This run uses the ASAP7 PDK with modified .lib files. The gates' delay, capacitance and power values were changed, so the results differ from those of the original ASAP7. The other PDK files (.lef, .gds, wire RC) are unchanged.

[config.mk]
export PLATFORM = asap7
export DESIGN_NAME = alu_issue_ctrl
export DESIGN_NICKNAME = d
export VERILOG_FILES = /design/src/rtl/alu_pkg.sv /design/src/rtl/alu_regfile.sv /design/src/rtl/alu_issue_ctrl.sv
export SDC_FILE = /design/constraint.sdc
export NUM_CORES = 1
export LEC_CHECK = 0
export BUFFER_PORTS_ARGS = -buffer_cell BUFx2_ASAP7_75t_R
export CAP_MARGIN = 0
export CORE_ASPECT_RATIO = 0.7
export CORE_UTILIZATION = 25
export CORNER = TC
export DETAILED_ROUTE_END_ITERATION = 10
export GPL_ROUTABILITY_DRIVEN = 0
export HOLD_SLACK_MARGIN = 2.0
export PLACE_DENSITY = 0.54
export SYNTH_ARGS = -nofsm -noshare
export SYNTH_HDL_FRONTEND = slang
export SYNTH_HIERARCHICAL = 1
export SYNTH_MINIMUM_KEEP_SIZE = 0
export SYNTH_SLANG_ARGS = --single-unit
export TC_NLDM_LIB_FILES = /design/modified/asap7sc7p5t_AO_RVT_TT_nldm_211120.lib /design/modified/asap7sc7p5t_INVBUF_RVT_TT_nldm_220122.lib /design/modified/asap7sc7p5t_OA_RVT_TT_nldm_211120.lib /design/modified/asap7sc7p5t_SIMPLE_RVT_TT_nldm_211120.lib /design/modified/asap7sc7p5t_SEQ_RVT_TT_nldm_220123.lib
[constraint.sdc]
# times in ps, capacitances in fF
create_clock -name clk -period 1070 [get_ports clk]
set_input_delay 321 -clock clk [delete_from_list [all_inputs] [get_ports clk]]
set_output_delay 321 -clock clk [all_outputs]
set_load 0.5 [all_outputs]
[src/rtl/alu_pkg.sv]
// Shared definitions for the ALU issue/writeback front end: opcodes, FSM states, default width.
package alu_pkg;

  localparam int unsigned ALU_DATA_W = 32;

  localparam logic [3:0] OP_LSLA = 4'd0;
  localparam logic [3:0] OP_LSRL = 4'd1;
  localparam logic [3:0] OP_ASR  = 4'd2;
  localparam logic [3:0] OP_ROL  = 4'd3;
  localparam logic [3:0] OP_AND  = 4'd4;
  localparam logic [3:0] OP_OR   = 4'd5;
  localparam logic [3:0] OP_XOR  = 4'd6;
  localparam logic [3:0] OP_NOT  = 4'd7;
  localparam logic [3:0] OP_ADD  = 4'd8;
  localparam logic [3:0] OP_SUB  = 4'd9;
  localparam logic [3:0] OP_LOAD = 4'hF;

  typedef enum logic [1:0] {
    StIdle,
    StIssue,
    StCapture
  } issue_state_e;

  function automatic logic is_alu_op(input logic [3:0] op);
    return op <= OP_SUB;
  endfunction

endpackage

[src/rtl/alu_regfile.sv]
// General register file: two combinational operand reads, one debug read, one synchronous write.
module alu_regfile #(
  parameter int unsigned DATA_W = 32,
  parameter int unsigned NREGS  = 8,
  parameter int unsigned AW     = 3
) (
  input  logic              clk_i,
  input  logic              rst_i,
  input  logic              we_i,
  input  logic [AW-1:0]     waddr_i,
  input  logic [DATA_W-1:0] wdata_i,
  input  logic [AW-1:0]     raddr_a_i,
  output logic [DATA_W-1:0] rdata_a_o,
  input  logic [AW-1:0]     raddr_b_i,
  output logic [DATA_W-1:0] rdata_b_o,
  input  logic [AW-1:0]     dbg_addr_i,
  output logic [DATA_W-1:0] dbg_data_o
);

  logic [DATA_W-1:0] regs_q [NREGS];
  logic [DATA_W-1:0] regs_d [NREGS];

  always_comb begin
    regs_d = regs_q;
    if (we_i) regs_d[waddr_i] = wdata_i;
  end

  always_ff @(posedge clk_i or posedge rst_i) begin
    if (rst_i) begin
      for (int unsigned i = 0; i < NREGS; i++) regs_q[i] <= '0;
    end else begin
      regs_q <= regs_d;
    end
  end

  // Reads see pre-write contents; a same-cycle write lands at the edge.
  assign rdata_a_o  = regs_q[raddr_a_i];
  assign rdata_b_o  = regs_q[raddr_b_i];
  assign dbg_data_o = regs_q[dbg_addr_i];

endmodule

[src/rtl/alu_issue_ctrl.sv]
// Command front end for the registered ALU: operand fetch, issue, result capture and writeback.
module alu_issue_ctrl
  import alu_pkg::*;
#(
  parameter int unsigned DATA_W = ALU_DATA_W,
  parameter int unsigned NREGS  = 8,
  parameter int unsigned AW     = 3
) (
  input  logic              clk,
  input  logic              rst,
  input  logic              cmd_valid,
  output logic              cmd_ready,
  input  logic [3:0]        cmd_op,
  input  logic [AW-1:0]     cmd_dst,
  input  logic [AW-1:0]     cmd_srca,
  input  logic [AW-1:0]     cmd_srcb,
  input  logic [DATA_W-1:0] cmd_imm,
  output logic [DATA_W-1:0] alu_port_a,
  output logic [DATA_W-1:0] alu_port_b,
  output logic [3:0]        alu_opcode,
  input  logic [DATA_W-1:0] alu_result,
  input  logic              alu_negative,
  input  logic              alu_zero,
  input  logic              alu_carry,
  output logic              flag_n,
  output logic              flag_z,
  output logic              flag_c,
  output logic              done,
  output logic              err,
  input  logic [AW-1:0]     dbg_addr,
  output logic [DATA_W-1:0] dbg_data
);

  issue_state_e      state_q, state_d;
  logic [AW-1:0]     dst_q, dst_d;
  logic [DATA_W-1:0] port_a_q, port_a_d, port_b_q, port_b_d;
  logic [3:0]        opcode_q, opcode_d;
  logic [2:0]        flags_q, flags_d;
  logic              done_q, done_d, err_q, err_d;

  logic              accept, is_load;
  logic              rf_we;
  logic [AW-1:0]     rf_waddr;
  logic [DATA_W-1:0] rf_wdata, rd_a, rd_b;

  assign cmd_ready = (state_q == StIdle);
  assign accept    = cmd_valid & cmd_ready;
  assign is_load   = (cmd_op == OP_LOAD);

  always_comb begin
    state_d  = state_q;
    dst_d    = dst_q;
    port_a_d = port_a_q;
    port_b_d = port_b_q;
    opcode_d = opcode_q;
    flags_d  = flags_q;
    done_d   = 1'b0;
    err_d    = 1'b0;
    unique case (state_q)
      StIdle: begin
        if (accept) begin
          if (is_alu_op(cmd_op)) begin
            port_a_d = rd_a;
            port_b_d = rd_b;
            opcode_d = cmd_op;
            dst_d    = cmd_dst;
            state_d  = StIssue;
          end else if (is_load) begin
            done_d = 1'b1;
          end else begin
            err_d = 1'b1;
          end
        end
      end
      StIssue: state_d = StCapture;
      StCapture: begin
        flags_d = {alu_negative, alu_zero, alu_carry};
        done_d  = 1'b1;
        state_d = StIdle;
      end
      default: state_d = StIdle;
    endcase
  end

  always_ff @(posedge clk or posedge rst) begin
    if (rst) begin
      state_q  <= StIdle;
      dst_q    <= '0;
      port_a_q <= '0;
      port_b_q <= '0;
      opcode_q <= '0;
      flags_q  <= '0;
      done_q   <= 1'b0;
      err_q    <= 1'b0;
    end else begin
      state_q  <= state_d;
      dst_q    <= dst_d;
      port_a_q <= port_a_d;
      port_b_q <= port_b_d;
      opcode_q <= opcode_d;
      flags_q  <= flags_d;
      done_q   <= done_d;
      err_q    <= err_d;
    end
  end

  // LOAD writes only from Idle and ALU writeback only from Capture, so they never collide.
  assign rf_we    = (accept & is_load) | (state_q == StCapture);
  assign rf_waddr = (state_q == StCapture) ? dst_q : cmd_dst;
  assign rf_wdata = (state_q == StCapture) ? alu_result : cmd_imm;

  alu_regfile #(
    .DATA_W(DATA_W),
    .NREGS (NREGS),
    .AW    (AW)
  ) u_regfile (
    .clk_i     (clk),
    .rst_i     (rst),
    .we_i      (rf_we),
    .waddr_i   (rf_waddr),
    .wdata_i   (rf_wdata),
    .raddr_a_i (cmd_srca),
    .rdata_a_o (rd_a),
    .raddr_b_i (cmd_srcb),
    .rdata_b_o (rd_b),
    .dbg_addr_i(dbg_addr),
    .dbg_data_o(dbg_data)
  );

  assign alu_port_a = port_a_q;
  assign alu_port_b = port_b_q;
  assign alu_opcode = opcode_q;
  assign flag_n     = flags_q[2];
  assign flag_z     = flags_q[1];
  assign flag_c     = flags_q[0];
  assign done       = done_q;
  assign err        = err_q;

endmodule

[asap7_excerpts/config.mk]
# Some lines of asap7/config.mk
# The design's config.mk overrides what is set with ?=.
export DONT_USE_CELLS          = *x1p*_ASAP7* *xp*_ASAP7*
export DONT_USE_CELLS          += SDF* ICG*
export MIN_ROUTING_LAYER       ?= M2
export MIN_CLK_ROUTING_LAYER   ?= M4
export MAX_ROUTING_LAYER       ?= M7
[asap7_excerpts/tech.lef]
# Some lines of asap7/lef/asap7_tech_1x_201209.lef
LAYER M2
  TYPE ROUTING ;
  DIRECTION HORIZONTAL ;
  WIDTH 0.018 ;
  PITCH 0.045 0.036 ;
END M2
LAYER M3
  TYPE ROUTING ;
  DIRECTION VERTICAL ;
  PITCH 0.036 ;
  WIDTH 0.018 ;
END M3
LAYER M4
  TYPE ROUTING ;
  DIRECTION HORIZONTAL ;
  PITCH 0.048 ;
  WIDTH 0.024 ;
END M4
LAYER M5
  TYPE ROUTING ;
  DIRECTION VERTICAL ;
  PITCH 0.048 ;
  WIDTH 0.024 ;
END M5
LAYER M6
  TYPE ROUTING ;
  DIRECTION HORIZONTAL ;
  PITCH 0.064 ;
  WIDTH 0.032 ;
END M6
LAYER M7
  TYPE ROUTING ;
  DIRECTION VERTICAL ;
  PITCH 0.064 ;
  WIDTH 0.032 ;
  TYPE ROUTING ;
  DIRECTION VERTICAL ;
END M7
# Some lines of asap7/lef/asap7sc7p5t_28_R_1x_220121a.lef
SITE asap7sc7p5t
  CLASS CORE ;
  SIZE 0.054 BY 0.270 ;
END asap7sc7p5t
[asap7_excerpts/setRC.tcl]
# Some lines of asap7/setRC.tcl
# kohm/um and fF/um, for estimates until the routed wires are extracted.
set_layer_rc -layer M2 -resistance 4.62311E-02 -capacitance 1.84542E-01
set_layer_rc -layer M3 -resistance 3.63251E-02 -capacitance 1.53955E-01
set_layer_rc -layer M4 -resistance 2.03083E-02 -capacitance 1.89434E-01
set_layer_rc -layer M5 -resistance 1.93005E-02 -capacitance 1.71593E-01
set_layer_rc -layer M6 -resistance 1.18619E-02 -capacitance 1.76146E-01
set_layer_rc -layer M7 -resistance 1.25311E-02 -capacitance 1.47030E-01
set_wire_rc -signal -resistance 3.23151E-02 -capacitance 1.73323E-01
set_wire_rc -clock -resistance 5.13971E-02 -capacitance 1.44549E-01
[asap7_excerpts/modified/cells.lib]
/* Modified .lib (not the original ASAP7 values) */
/* Excerpt of the modified library that the flow read. It holds, for a selection of cell families,
   the type with the most instances after synthesis of run 1. Some cells of the worst setup path
   after synthesis of run 1 are included. Some of that path's arcs have their delay table, with only
   the index points near the path's slews and loads. Where several tables fit an arc's edges, the
   slowest sets its delay; tables that set no delay on this path are left out. The other tables are
   samples, cut to their first index points. All files have the units and conditions of the first.
   Everything else is left out. */
/* /design/modified/asap7sc7p5t_AO_RVT_TT_nldm_211120.lib (modified) */
library (asap7sc7p5t_AO_RVT_TT_nldm_211120) {
  delay_model : table_lookup;
  capacitive_load_unit (1,ff);
  leakage_power_unit : "1pW";
  time_unit : "1ps";
  voltage_unit : "1V";
  nom_voltage : 0.7;
  lu_table_template (delay_template_7x7_x1) {
    variable_1 : input_net_transition;
    variable_2 : total_output_net_capacitance;
  }
  cell (AO21x1_ASAP7_75t_R) {
    area : 0.08748;
    leakage_power () {
      value : 135.893;
    }
    pin (Y) {
      direction : output;
      function : "(A1 * A2) + (B)";
      timing () {
        related_pin : "A1";
        timing_sense : positive_unate;
        timing_type : combinational;
        cell_rise (delay_template_7x7_x1) {
          index_1 ("5, 10, 20");
          index_2 ("0.72, 1.44");
          values ( \
            "12.2848, 14.696", \
            "13.1011, 15.5111", \
            "14.6005, 17.0131" \
          );
        }
      }
    }
    pin (A1) {
      direction : input;
      capacitance : 0.483742;
    }
    pin (A2) {
      direction : input;
      capacitance : 0.495917;
    }
    pin (B) {
      direction : input;
      capacitance : 0.496541;
    }
  }
}
/* /design/modified/asap7sc7p5t_INVBUF_RVT_TT_nldm_220122.lib (modified) */
library (asap7sc7p5t_INVBUF_RVT_TT_nldm_211120) {
  lu_table_template (delay_template_7x7_x1) {
    variable_1 : input_net_transition;
    variable_2 : total_output_net_capacitance;
  }
  cell (BUFx12f_ASAP7_75t_R) {
    area : 0.26244;
    pin (Y) {
      direction : output;
      function : "A";
      timing () {
        related_pin : "A";
        timing_sense : positive_unate;
        timing_type : combinational;
        cell_rise (delay_template_7x7_x1) {
          index_1 ("5, 10, 20");
          index_2 ("5.76, 11.52, 23.04");
          values ( \
            "10.7822, 12.6204, 15.813", \
            "12.0423, 13.8784, 17.0744", \
            "14.3377, 16.165, 19.3633" \
          );
        }
      }
    }
    pin (A) {
      direction : input;
      capacitance : 1.94459;
    }
  }
  cell (BUFx2_ASAP7_75t_R) {
    area : 0.0729;
    leakage_power () {
      value : 115.962;
    }
    pin (Y) {
      direction : output;
      function : "A";
    }
    pin (A) {
      direction : input;
      capacitance : 0.443452;
    }
  }
  cell (BUFx4f_ASAP7_75t_R) {
    area : 0.11664;
    pin (Y) {
      direction : output;
      function : "A";
      timing () {
        related_pin : "A";
        timing_sense : positive_unate;
        timing_type : combinational;
        cell_rise (delay_template_7x7_x1) {
          index_1 ("5, 10");
          index_2 ("2.88, 5.76");
          values ( \
            "11.6807, 14.0013", \
            "12.8798, 15.2414" \
          );
        }
      }
    }
    pin (A) {
      direction : input;
      capacitance : 0.833478;
    }
  }
  cell (BUFx6f_ASAP7_75t_R) {
    area : 0.1458;
    pin (Y) {
      direction : output;
      function : "A";
      timing () {
        related_pin : "A";
        timing_sense : positive_unate;
        timing_type : combinational;
        cell_rise (delay_template_7x7_x1) {
          index_1 ("5, 10, 20");
          index_2 ("5.76, 11.52, 23.04");
          values ( \
            "12.1484, 15.1677, 20.8102", \
            "13.3738, 16.3974, 22.0395", \
            "15.7139, 18.7249, 24.3619" \
          );
        }
      }
    }
    pin (A) {
      direction : input;
      capacitance : 0.998382;
    }
  }
  cell (INVx1_ASAP7_75t_R) {
    area : 0.04374;
    leakage_power () {
      value : 33.2532;
    }
    pin (Y) {
      direction : output;
      function : "!A";
      timing () {
        related_pin : "A";
        timing_sense : negative_unate;
        timing_type : combinational;
        cell_rise (delay_template_7x7_x1) {
          index_1 ("5, 10");
          index_2 ("0.72, 1.44");
          values ( \
            "7.59787, 10.8254", \
            "9.5693, 12.7775" \
          );
        }
      }
    }
    pin (A) {
      direction : input;
      capacitance : 0.619928;
    }
  }
}
/* /design/modified/asap7sc7p5t_OA_RVT_TT_nldm_211120.lib (modified) */
library (asap7sc7p5t_OA_RVT_TT_nldm_211120) {
  lu_table_template (delay_template_7x7_x1) {
    variable_1 : input_net_transition;
    variable_2 : total_output_net_capacitance;
  }
  power_lut_template (power_template_7x7_x1) {
    variable_1 : input_transition_time;
    variable_2 : total_output_net_capacitance;
  }
  cell (OA211x2_ASAP7_75t_R) {
    area : 0.11664;
    leakage_power () {
      value : 129.926;
    }
    pin (Y) {
      direction : output;
      function : "(A1 * B * C) + (A2 * B * C)";
      timing () {
        related_pin : "C";
        timing_sense : positive_unate;
        timing_type : combinational;
        when : "(A1 * A2 * B)";
        cell_fall (delay_template_7x7_x1) {
          index_1 ("5, 10, 20");
          index_2 ("1.44, 2.88");
          values ( \
            "26.6442, 29.5637", \
            "27.8265, 30.763", \
            "30.3149, 33.2482" \
          );
        }
      }
      internal_power () {
        related_pin : "C";
        when : "(!A1 * A2 * B)";
        rise_power (power_template_7x7_x1) {
          index_1 ("5, 10, 20");
          index_2 ("1.44, 2.88");
          values ( \
            "0.0948745, 0.0979909", \
            "0.0938808, 0.0970674", \
            "0.0931731, 0.0961152" \
          );
        }
      }
    }
    pin (A1) {
      direction : input;
      capacitance : 0.400235;
    }
    pin (A2) {
      direction : input;
      capacitance : 0.423865;
    }
    pin (B) {
      direction : input;
      capacitance : 0.322926;
    }
    pin (C) {
      direction : input;
      capacitance : 0.331652;
    }
  }
}
/* /design/modified/asap7sc7p5t_SIMPLE_RVT_TT_nldm_211120.lib (modified) */
library (asap7sc7p5t_SIMPLE_RVT_TT_nldm_211120) {
  lu_table_template (delay_template_7x7_x1) {
    variable_1 : input_net_transition;
    variable_2 : total_output_net_capacitance;
  }
  power_lut_template (power_template_7x7_x1) {
    variable_1 : input_transition_time;
    variable_2 : total_output_net_capacitance;
  }
  cell (AND3x1_ASAP7_75t_R) {
    area : 0.08748;
    leakage_power () {
      value : 105.798;
    }
    pin (Y) {
      direction : output;
      function : "(A * B * C)";
      timing () {
        related_pin : "A";
        timing_sense : positive_unate;
        timing_type : combinational;
        cell_rise (delay_template_7x7_x1) {
          index_1 ("5, 10");
          index_2 ("0.72, 1.44, 2.88");
          values ( \
            "26.7219, 31.3364, 39.2281", \
            "28.3028, 32.975, 40.7761" \
          );
        }
      }
    }
    pin (A) {
      direction : input;
      capacitance : 0.465906;
    }
    pin (B) {
      direction : input;
      capacitance : 0.436882;
    }
    pin (C) {
      direction : input;
      capacitance : 0.436309;
    }
  }
  cell (NAND2x1_ASAP7_75t_R) {
    area : 0.08748;
    leakage_power () {
      value : 114.957;
    }
    pin (Y) {
      direction : output;
      function : "(!A) + (!B)";
      timing () {
        related_pin : "B";
        timing_sense : negative_unate;
        timing_type : combinational;
        cell_fall (delay_template_7x7_x1) {
          index_1 ("10, 20");
          index_2 ("0.72, 1.44");
          values ( \
            "9.12098, 11.5074", \
            "11.4417, 14.6819" \
          );
        }
      }
      internal_power () {
        related_pin : "B";
        rise_power (power_template_7x7_x1) {
          index_1 ("5, 10, 20");
          index_2 ("0.72, 1.44, 2.88");
          values ( \
            "0.180322, 0.187495, 0.193305", \
            "0.173228, 0.178848, 0.185349", \
            "0.166211, 0.170487, 0.176964" \
          );
        }
      }
    }
    pin (A) {
      direction : input;
      capacitance : 1.00008;
    }
    pin (B) {
      direction : input;
      capacitance : 1.00023;
    }
  }
  cell (NOR2x1_ASAP7_75t_R) {
    area : 0.08748;
    leakage_power () {
      value : 65.6502;
    }
    pin (Y) {
      direction : output;
      function : "(!A * !B)";
      timing () {
        related_pin : "A";
        timing_sense : negative_unate;
        timing_type : combinational;
        cell_rise (delay_template_7x7_x1) {
          index_1 ("5, 10");
          index_2 ("0.72, 1.44");
          values ( \
            "8.9263, 11.6247", \
            "10.3724, 13.0921" \
          );
        }
      }
    }
    pin (A) {
      direction : input;
      capacitance : 0.86117;
    }
    pin (B) {
      direction : input;
      capacitance : 0.874775;
    }
  }
  cell (OR4x1_ASAP7_75t_R) {
    area : 0.10206;
    leakage_power () {
      value : 85.2738;
    }
    pin (Y) {
      direction : output;
      function : "(A) + (B) + (C) + (D)";
      timing () {
        related_pin : "B";
        timing_sense : positive_unate;
        timing_type : combinational;
        cell_fall (delay_template_7x7_x1) {
          index_1 ("5, 10");
          index_2 ("0.72, 1.44");
          values ( \
            "32.9645, 36.87", \
            "33.941, 37.8566" \
          );
        }
      }
    }
    pin (A) {
      direction : input;
      capacitance : 0.61406;
    }
    pin (B) {
      direction : input;
      capacitance : 0.568411;
    }
    pin (C) {
      direction : input;
      capacitance : 0.56421;
    }
    pin (D) {
      direction : input;
      capacitance : 0.584249;
    }
  }
  cell (TIEHIx1_ASAP7_75t_R) {
    area : 0.04374;
    leakage_power () {
      value : 0.727771;
    }
    pin (H) {
      direction : output;
      function : "1";
    }
  }
}
/* /design/modified/asap7sc7p5t_SEQ_RVT_TT_nldm_220123.lib (modified) */
library (asap7sc7p5t_SEQ_RVT_TT_nldm_220123) {
  lu_table_template (delay_template_7x7) {
    variable_1 : input_net_transition;
    variable_2 : total_output_net_capacitance;
  }
  power_lut_template (passive_power_template_7x1) {
    variable_1 : input_transition_time;
  }
  cell (DFFASRHQNx1_ASAP7_75t_R) {
    area : 0.37908;
    leakage_power () {
      value : 190.446;
    }
    pin (QN) {
      direction : output;
      function : "IQN";
      timing () {
        related_pin : "CLK";
        timing_sense : non_unate;
        timing_type : rising_edge;
        cell_rise (delay_template_7x7) {
          index_1 ("5, 10");
          index_2 ("0.72, 1.44, 2.88");
          values ( \
            "66.1589, 72.8497, 83.8521", \
            "68.3838, 75.0723, 86.0822" \
          );
        }
      }
    }
    pin (CLK) {
      direction : input;
      capacitance : 0.402722;
      internal_power () {
        when : "(!D * !RESETN * !SETN * !QN)";
        rise_power (passive_power_template_7x1) {
          index_1 ("5, 10, 20");
          values ( \
            "0.218951, 0.216569, 0.212567" \
          );
        }
      }
    }
    pin (D) {
      direction : input;
      capacitance : 0.488661;
    }
    pin (RESETN) {
      direction : input;
      capacitance : 0.643617;
    }
    pin (SETN) {
      direction : input;
      capacitance : 0.939122;
    }
    ff (IQN,IQNN) {
      clear : "!SETN";
      clocked_on : "CLK";
      next_state : "!D";
      preset : "!RESETN";
    }
  }
}
# results with the modified .lib
# Cells and area after synthesis of run 1, for the excerpt's cell types

Instances and area:

| cell type        | count | area of all instances (µm²) |
|---|---|---|
| NAND2x1          | 643   | 56.250 |
| OA211x2          | 384   | 44.790 |
| DFFASRHQNx1      | 334   | 126.613 |
| INVx1            | 275   | 12.028 |
| BUFx2            | 133   | 9.696 |
| AO21x1           | 108   | 9.448 |
| OR4x1            | 99    | 10.104 |
| AND3x1           | 36    | 3.149 |
| BUFx6f           | 25    | 3.645 |
| BUFx12f          | 21    | 5.511 |
| NOR2x1           | 7     | 0.612 |
| BUFx4f           | 6     | 0.700 |
| TIEHIx1          | 2     | 0.087 |
| other types (13) | 384   | 38.739 |
| all cells        | 2457  | 321.372 |

# Slew, load and delay along the worst setup path after synthesis of run 1

OpenSTA, ideal clock, no wires.

Path type: input to output
Arrival at the input port: 321.0 ps

Arc by arc:

| cell type | arc    | transitions  | slew at the input (ps) | fanout | load (fF) | cell delay (ps) | output arrival (ps) |
|---|---|---|---|---|---|---|---|
| BUFx4f    | A -> Y | rise -> rise | 0.0                    | 4      | 3.43      | 10.9            | 331.9 |
| BUFx12f   | A -> Y | rise -> rise | 8.4                    | 10     | 15.66     | 14.6            | 346.5 |
| BUFx6f    | A -> Y | rise -> rise | 12.3                   | 10     | 9.99      | 16.1            | 362.7 |
| NAND2x1   | B -> Y | rise -> fall | 13.4                   | 1      | 0.32      | 8.4             | 371.1 |
| OA211x2   | C -> Y | fall -> fall | 12.9                   | 1      | 0.57      | 26.8            | 397.9 |
| OR4x1     | B -> Y | fall -> fall | 9.1                    | 1      | 0.50      | 32.6            | 430.4 |

Data arrival time: 430.4 ps
Data required time: 749.0 ps
Path slack: 318.6 ps

# results with the modified .lib
==> results.tsv, run 1 <==
metric	value	unit
remaining antenna violation count	0	
DRC	0	
Worst-Skew Late Latency	58	ps
CP max stage delay	39	ps
maximum vdd ir drop	1.22	mV
nets	2912	
placed insts	3075	
Crit Path Category	in -> out	
CTS Buf Count	24	
Fmax	1130	MHz
Die Width	44.9	um
Port Buffers	191	
row count	110	
Cell variety after synth	26	
max cap viols	0	
CTS tree	done	
Die Y	32.0	um
CP Launch Type	primary input	
r2r setup slk	448	ps
crit-path leading delay family	buffers and inverters	
Vias/cell	8.05	
Worst-Margin Slew	361	ps
top cells by area, synth	DFFASRHQNx1, NAND2x1, OA211x2, OA21x2, INVx1	
clk sinks	334	
vias	25100	
vias in the first global route	21000	
clk buf depth	3	
critical path capture point type	output port	
crit-path cells	BUFx4f, BUFx6f, NAND2x1, OA211x2, OR4x1, BUFx2	
clk root buf	BUFx16f	
Mapped Area	321	sq um
static leakage	221	nW
critical path required time	749	ps
post-DP HPWL	5780	um
Initial DRT Pass Iterations	4	
Cell Pwr Density	4490	nW/um^2
DR WL/cell	3.19	um
RSZ-0062 raised after global routing	false	
gr ovfl total	0	
H-tree depth	1	
post-layout min period	882	ps
clock skew	7.43	ps
final setup violation count	0	
Crit path arrival time	561	ps
Worst-path clk slew	10	ps
commonest non-fill, non-tap cell in the layout	NAND2x1	
Rel. slew slack	-0.128	
CP bufs+invs	3	
diode count	0	
Tcrit/Tclk final	0.825	
slowest cell on the critical path	BUFx6f	
final wirelength	9930	um
Core Box Area	1270	sq um
Syn Inst Count	2457	
Final Max Tran Viols	53	
starting density of the core	0.253	
Syn Area/Cell	0.131	sq um
Yosys top cell area share	0.394	
post-synth top area cell	DFFASRHQNx1	
final core utilization	0.278	
first-pass GRT wire length	13900	um
fraction of layout cells with a size suffix above 1	0.353	
Fin Setup TNS	0	ps
yosys warns	33	
Iter 0 DRT Violations	797	
sequential element share of the synthesized area	0.394	
die area	1440	sq um
Non-Filler Instances	3118	
Worst Hold Class	reg -> reg	
# resized after CTS	0	
largest net degree at the start of global routing	139	
CP max FO	78	
commonest non-fill, non-tap cells in the layout	NAND2x1, OA211x2, DFFASRHQNx1, TIEHIx1, OA21x2	
# IOs	192	
Fin. Hold Viols	0	
Post-CTS Setup Bufs	0	
post-synthesis register bit count	334	
status	complete, but fails checks	
Syn-to-layout area delta	9.82	%
gr usage total	0.0795	
failing checks	max-slew violations	
CTS Hold Buffers Added	0	
==> metal layers <==
| layer | GRT usage | wire length, um | vias to the layer above |
|---|---|---|---|
| M2 | 0.204 | 4300 | 14700 |
| M3 | 0.154 | 4570 | 1459 |
| M6 | 0 | 0 | 0 |
| M1 | - | - | 8743 |
| M5 | 0.0115 | 237 | 0 |
| M4 | 0.0191 | 828 | 203 |
| M7 | 0 | 0 | - |
==> cell usage after synthesis <==
library cell	number
BUFx12f	21
OR4x1	99
NOR2x1	7
OR3x1	4
BUFx3	31
AND2x4	3
OA211x2	384
NAND2x1	643
DFFASRHQNx1	334
OR2x2	2
TIEHIx1	2
AOI22x1	1
AO32x1	1
BUFx6f	25
INVx1	275
BUFx4f	6
AND3x4	1
OA21x2	329
NAND2x2	1
AND3x1	36
AND4x2	1
AND2x2	4
AO21x1	108
OAI21x1	1
BUFx2	133
INVx2	5
==> registers in the layout (all words and copies together), names as in the netlist <==
name / count
u_regfile/regs_q: 256
alu_port_a: 32
alu_port_b: 32
alu_opcode: 4
dst_q: 3
flags_q: 3
state_q: 2
done: 1
err: 1
==> per-stage QoR <==
stage	area, sq um	worst slack [ps]	total power [mW]	hold WS, ps
2_1_floorplan	336	85.4	1.13	65.9
3_3_place_gp	339	199	1.25	69.9
3_5_place_dp	339	200	1.25	68.1
4_1_cts	353	200	1.59	70.0
5_1_grt	353	181	1.65	72.1
6_report	353	188	1.59	70.4
==> logic make-up (layout without fill, tap and decap cells) <==
group                  Yosys count  after routing  synth area share
AOI/OAI and AO/OA              824            824             0.274
buffers and inverters          496            549             0.108
DFF                            334            334             0.394
other                            2            334          0.000272
and+or+nand+nor                801            801             0.224
==> worst reg2reg max path: stages (launching register included) <==
cell,delay (ps)
DFFASRHQNx1,135
NAND2x1,121
BUFx3,43
AO21x1,65
NAND2x1,20
OR3x1,110
BUFx6f,51
NAND2x1,37
OA21x2,17
==> report_power, final <==
part           switching, mW  internal (mW)  leakage, nW  total (mW)
combinational          0.267          0.281          161       0.549
sequential             0.189          0.508         42.7       0.697
clock                  0.139          0.200         17.4       0.339
==> worst paths after layout <==
path	start	end	cells after the start
min in group asynchronous	rst	u_regfile/regs_q[146]	2
max	dbg_addr[0]	dbg_data[25]	6
min reg2reg	alu_opcode[3]	alu_opcode[3]	1
max reg2reg	state_q[0]	u_regfile/regs_q[44]	8
max in group asynchronous	rst	u_regfile/regs_q[228]	3
min	alu_opcode[3]	alu_opcode[3]	1
==> area by class of cell <==
class | instances | area, sq um
tie cells | 334 | 14.6
flip-flops and latches | 334 | 127
clock inverters | 11 | 1.08
multi-input cells | 1625 | 160
repair buffers | 227 | 17.9
well taps | 276 | 8.05
inverters | 280 | 12.4
fillers | 5922 | 919
clock buffers | 31 | 12.2
No activity file was read; power rests on OpenSTA's default activity.
==> run 2, diff against run 1 <==
--- a/config.mk
+++ b/config.mk
@@ -13,7 +13,7 @@
 export DETAILED_ROUTE_END_ITERATION = 10
 export GPL_ROUTABILITY_DRIVEN = 0
 export HOLD_SLACK_MARGIN = 2.0
-export PLACE_DENSITY = 0.54
+export PLACE_DENSITY = 0.55
 export SYNTH_ARGS = -nofsm -noshare
 export SYNTH_HDL_FRONTEND = slang
 export SYNTH_HIERARCHICAL = 1
==> constraint.sdc (replaced) <==
# times in ps, capacitances in fF
create_clock -name clk -period 770 [get_ports clk]
set_input_delay 231 -clock clk [delete_from_list [all_inputs] [get_ports clk]]
set_output_delay 231 -clock clk [all_outputs]
set_load 0.5 [all_outputs]
# results with the modified .lib
==> results.tsv, run 2 (synthesis results as in run 1) <==
metric	value	unit	change
# IOs	192		unchanged
reg2reg end	u_regfile/regs_q[14]		
Finished Cell Area	356	sq um	+0.76%
clk root buf	BUFx16f		
Seq pwr share	0.433		-0.007
post-layout min period	656	ps	
DR WL/cell	3.11	um	-2.4%
clk sinks	334		unchanged
Worst-Skew Late Latency	56	ps	-2 ps
CTS Buf Count	24		unchanged
CP startpoint	dbg_addr[0]		
Die Y	32.0	um	unchanged
Final Max Tran Viols	0		-100%
number of cells on the worst reg-to-reg path	9		+1
vias	24900		-0.56%
Vias/cell	7.97		-0.97%
Port Buffers	191		unchanged
commonest non-fill, non-tap cells in the layout	NAND2x1, OA211x2, DFFASRHQNx1, TIEHIx1, OA21x2		
gr usage total	0.0782		-0.00135
Initial DRT Pass Iterations	4		unchanged
clk buf depth	3		unchanged
clock skew	6.37	ps	-1.06 ps
Post-CTS Setup Bufs	0		unchanged
CTS tree	done		
# resized after CTS	0		unchanged
first-pass GRT wire length	13700	um	-1.3%
static leakage	225	nW	+2.0%
starting density of the core	0.253		unchanged
crit-path cells	BUFx4, BUFx3, NAND2x1, OA211x2, OR4x1, BUFx2		
Fmax	1520	MHz	
vias in the first global route	20700		-1.8%
DRC	0		unchanged
Internal Pwr Total	1.41	mW	+43%
RSZ-0062 raised after global routing	false		
largest net degree at the start of global routing	135		-2.9%
post-DP HPWL	5890	um	+1.9%
commonest non-fill, non-tap cell in the layout	NAND2x1		
critical path capture point type	output port		
maximum vdd ir drop	2.74	mV	+130%
CP bufs+invs	3		unchanged
gr ovfl total	0		unchanged
Syn-to-layout area delta	10.7	%	
Crit path depth	6		unchanged
final wirelength	9740	um	-2.0%
crit-path leading delay family	buffers and inverters		
Rel. slew slack	0.0928		+0.221
diode count	0		unchanged
Crit path arrival time	425	ps	-136 ps
Worst-Margin Slew	290	ps	-70.8 ps
PnR worst setup slack	114	ps	-73.9 ps
H-tree depth	1		unchanged
max reg flops	256		unchanged
Sw Pwr	0.830	mW	+39%
fraction of layout cells with a size suffix above 1	0.356		+0.00295
combinational cell fraction of total power	0.342		-0.004
Iter 0 DRT Violations	718		-9.9%
CP Launch Type	primary input		
Crit Path Category	in -> out		
end of the critical path	dbg_data[28]		
row count	110		unchanged
CP max stage delay	42	ps	+3 ps
CTS Hold Buffers Added	0		unchanged
CP max FO	31		-60%
slowest cell on the critical path	BUFx3		
worst slack, placed	118	ps	-81.7 ps
nets	2924		+0.41%
Biggest register	u_regfile/regs_q		
Tcrit/Tclk final	0.852		
max cap viols	0		unchanged
Non-Filler Instances	3131		+0.42%
status	finished clean		
final core utilization	0.280		+0.00212
Sw Share	0.370		-0.00580
final setup violation count	0		unchanged
critical path required time	539	ps	-210 ps
Core Box Area	1270	sq um	unchanged
Worst Hold Class	reg -> reg		
Die Width	44.9	um	unchanged
Cell Pwr Density	6300	nW/um^2	+40%
r2r setup slk	272	ps	-176 ps
Clock Power Share	0.226		+0.012
remaining antenna violation count	0		unchanged
Critical R2R Launch	state_q[0]		
Fin. Hold Viols	0		unchanged
Worst-path clk slew	10	ps	about the same
final hold slack	69.5	ps	-0.891 ps
Fin Setup TNS	0	ps	unchanged
placed insts	3087		+0.39%
total power	2.24	mW	+41%
die area	1440	sq um	unchanged
DP Area	341	sq um	+0.43%
==> run 2: changes by cell type in the layout (fill, tap and decap cells not counted) <==
cell and change:
BUFx3 +5, CKINVDCx5p33 -1, INVx4 -1, INVx6 +1, BUFx4 +3, INVx5 -1, BUFx4f -3, BUFx24 +4
BUFx2 -1, BUFx6f +7
==> run 2: final cells by class <==
cell class | count | area (sq um)
tie | 334 | 14.6
fill | 5868 | 916
clock buffer | 34 | 13.9
timing repair buffer | 239 | 19.3
inverter | 280 | 12.4
multi-input combinational | 1625 | 160
sequential | 334 | 127
tap | 276 | 8.05
clock inverter | 9 | 0.642
==> run 2: worst register-to-register path, delay by kind of cell, from the launching register on <==
| family | cells | stage delay [ps] |
|---|---|---|
| and+or+nand+nor | 4 | 210 |
| buffers and inverters | 3 | 126 |
| DFF | 1 | 69 |
| AOI/OAI and AO/OA | 2 | 67 |
==> run 2: how the worst min path moves through the flow <==
| stage | startpoint | end | slack [ps] | depth (start not counted) |
|---|---|---|---|---|
| 2_1_floorplan | alu_opcode[3] | alu_opcode[3] | 66 | 1 |
| 3_3_place_gp | alu_opcode[3] | alu_opcode[3] | 70 | 1 |
| 3_5_place_dp | alu_opcode[3] | alu_opcode[3] | 70 | 1 |
| 4_1_cts | alu_opcode[3] | alu_opcode[3] | 70 | 1 |
| 5_1_grt | alu_opcode[3] | alu_opcode[3] | 71 | 1 |
| 6_report | alu_opcode[3] | alu_opcode[3] | 70 | 1 |
==> run 2: per-layer routing <==
metal,wire length [um],part of all wire,vias up,global-route usage
M1,-,-,8768,-
M2,4190,0.43,14500,0.203
M3,4530,0.47,1504,0.152
M4,817,0.084,184,0.0169
M5,194,0.020,0,0.00952
M6,0,0,0,0
M7,0,0,-,0
==> run 2: power groups by stage <==
stage               clock [mW]  combinational [mW]  sequential, mW
detailed placement           0               0.763           0.971
CTS                      0.511               0.767           0.968
finish                   0.506               0.766           0.969
global route             0.528               0.820           0.986
floorplan                    0               0.626           0.941
global placement             0               0.758           0.976
==> run 3, diff against run 2 <==
--- a/config.mk
+++ b/config.mk
@@ -13,7 +13,7 @@
 export DETAILED_ROUTE_END_ITERATION = 10
 export GPL_ROUTABILITY_DRIVEN = 0
 export HOLD_SLACK_MARGIN = 2.0
-export PLACE_DENSITY = 0.55
+export PLACE_DENSITY = 0.54
 export SYNTH_ARGS = -nofsm -noshare
 export SYNTH_HDL_FRONTEND = slang
 export SYNTH_HIERARCHICAL = 1
==> constraint.sdc (replaced) <==
# times in ps, capacitances in fF
create_clock -name clk -period 820 [get_ports clk]
set_input_delay 246 -clock clk [delete_from_list [all_inputs] [get_ports clk]]
set_output_delay 246 -clock clk [all_outputs]
set_load 0.5 [all_outputs]
# results with the modified .lib
==> results.tsv, run 3 (synthesis results as in run 1) <==
metric	value	unit	change
maximum vdd ir drop	1.41	mV	-48%
status	finished clean		
CTS Hold Buffers Added	0		unchanged
Fin. Hold Viols	0		unchanged
Finished Cell Area	354	sq um	-0.43%
final hold slack	70.9	ps	+1.36 ps
Core Box Area	1270	sq um	unchanged
Fin Setup TNS	0	ps	unchanged
clk root buf	BUFx16f		
Biggest register	u_regfile/regs_q		
Crit path arrival time	436	ps	+11 ps
Worst-path clk slew	10	ps	about the same
Crit Path Category	in -> out		
final setup violation count	0		unchanged
gr ovfl total	0		unchanged
DR WL/cell	3.08	um	-1.1%
die area	1440	sq um	unchanged
Worst-Skew Late Latency	57	ps	about the same
Iter 0 DRT Violations	749		+4.3%
placed insts	3087		unchanged
total power	2.07	mW	-7.5%
Rel. slew slack	0.0665		-0.0263
final wirelength	9630	um	-1.1%
first-pass GRT wire length	13700	um	-0.46%
gr usage total	0.0775		-0.000639
max reg flops	256		unchanged
DR top layer	M5		
post-layout min period	682	ps	
static leakage	223	nW	-1.0%
# resized after CTS	0		unchanged
clock skew	6.74	ps	+0.370 ps
clk sinks	334		unchanged
CTS Buf Count	24		unchanged
DRC	0		unchanged
Die Y	32.0	um	unchanged
RSZ-0062 raised after global routing	false		
diode count	0		unchanged
CP Launch Type	primary input		
fillers	5873		+0.085%
post-DP HPWL	5830	um	-0.95%
Final Max Tran Viols	0		unchanged
Fmax	1470	MHz	
Cell Pwr Density	5860	nW/um^2	-7.1%
H-tree depth	1		unchanged
nets	2923		-0.034%
CP max FO	32		+3.2%
largest net degree at the start of global routing	96		-29%
commonest non-fill, non-tap cell in the layout	NAND2x1		
DP Area	341	sq um	about the same
commonest non-fill, non-tap cells in the layout	NAND2x1, OA211x2, DFFASRHQNx1, TIEHIx1, OA21x2		
clk buf depth	3		unchanged
row count	110		unchanged
Worst Hold Class	reg -> reg		
fraction of layout cells with a size suffix above 1	0.355		about the same
Tcrit/Tclk final	0.832		
Vias/cell	7.90		-0.87%
# IOs	192		unchanged
Initial DRT Pass Iterations	4		unchanged
remaining antenna violation count	0		unchanged
Syn-to-layout area delta	10.2	%	
starting density of the core	0.253		unchanged
critical path required time	574	ps	+35 ps
Post-CTS Setup Bufs	0		unchanged
Worst-Margin Slew	299	ps	+8.41 ps
M3 WL	4330	um	-4.5%
M4 routed WL	877	um	+7.3%
max cap viols	0		unchanged
vias	24700		-0.91%
vias in the first global route	21000		+1.5%
Port Buffers	191		unchanged
critical path capture point type	output port		
Non-Filler Instances	3130		-0.032%
Die Width	44.9	um	unchanged
M2 WL	4210	um	+0.38%
CTS tree	done		
==> run 3: cell types whose count changed in the layout (fill, tap and decap cells not counted) <==
cell,before,now
BUFx16f,4,3
BUFx2,188,191
BUFx24,29,26
BUFx3,32,35
BUFx4,3,0
BUFx4f,2,7
BUFx6f,15,12
INVx2,9,11
INVx3,5,3
INVx4,2,0
==> run 3: through the flow <==
step	utilization	setup WS, ps
after floorplan	-	219
after global placement	0.268	140
after detailed placement	0.268	140
after CTS	0.278	140
after global routing	0.278	131
final	0.278	138
==> run 3: worst paths after layout <==
| path | from | to | slack (ps) | cells after the start |
|---|---|---|---|---|
| max | dbg_addr[1] | dbg_data[2] | 138 | 6 |
| min | alu_opcode[3] | alu_opcode[3] | 71 | 1 |
| max reg2reg | state_q[0] | u_regfile/regs_q[108] | 283 | 8 |
| min reg2reg | alu_opcode[3] | alu_opcode[3] | 71 | 1 |
| max in group asynchronous | rst | u_regfile/regs_q[39] | 459 | 3 |
| min in group asynchronous | rst | u_regfile/regs_q[19] | 203 | 2 |
==> run 3: routing by layer <==
metal | vias to the layer above | GRT usage
M7 | - | 0
M5 | 0 | 0.0106
M2 | 14400 | 0.201
M1 | 8766 | -
M3 | 1404 | 0.145
M4 | 195 | 0.0235
M6 | 0 | 0
==> run 3: worst max-delay path, stage by stage <==
cell	delay [ps]
BUFx2	13
INVx2	9
AND2x4	49
OA211x2	45
OR4x1	41
BUFx2	17
==> run 3: layout make-up <==
cell class / count / area [sq um] / area share
multi-input combinational: 1625 / 160 / 0.452
clock inverter: 7 / 0.437 / 0.00124
sequential: 334 / 127 / 0.358
clock buffer: 36 / 13.0 / 0.0368
tap: 276 / 8.05 / 0.0227
inverter: 280 / 12.4 / 0.0351
timing repair buffer: 238 / 18.9 / 0.0533
tie: 334 / 14.6 / 0.0413
==> run 3: power breakdown <==
part,leakage [nW],switching (mW),internal (mW),total [mW]
registers,42.7,0.248,0.662,0.910
clock network,18.0,0.175,0.272,0.448
logic,162,0.348,0.367,0.716
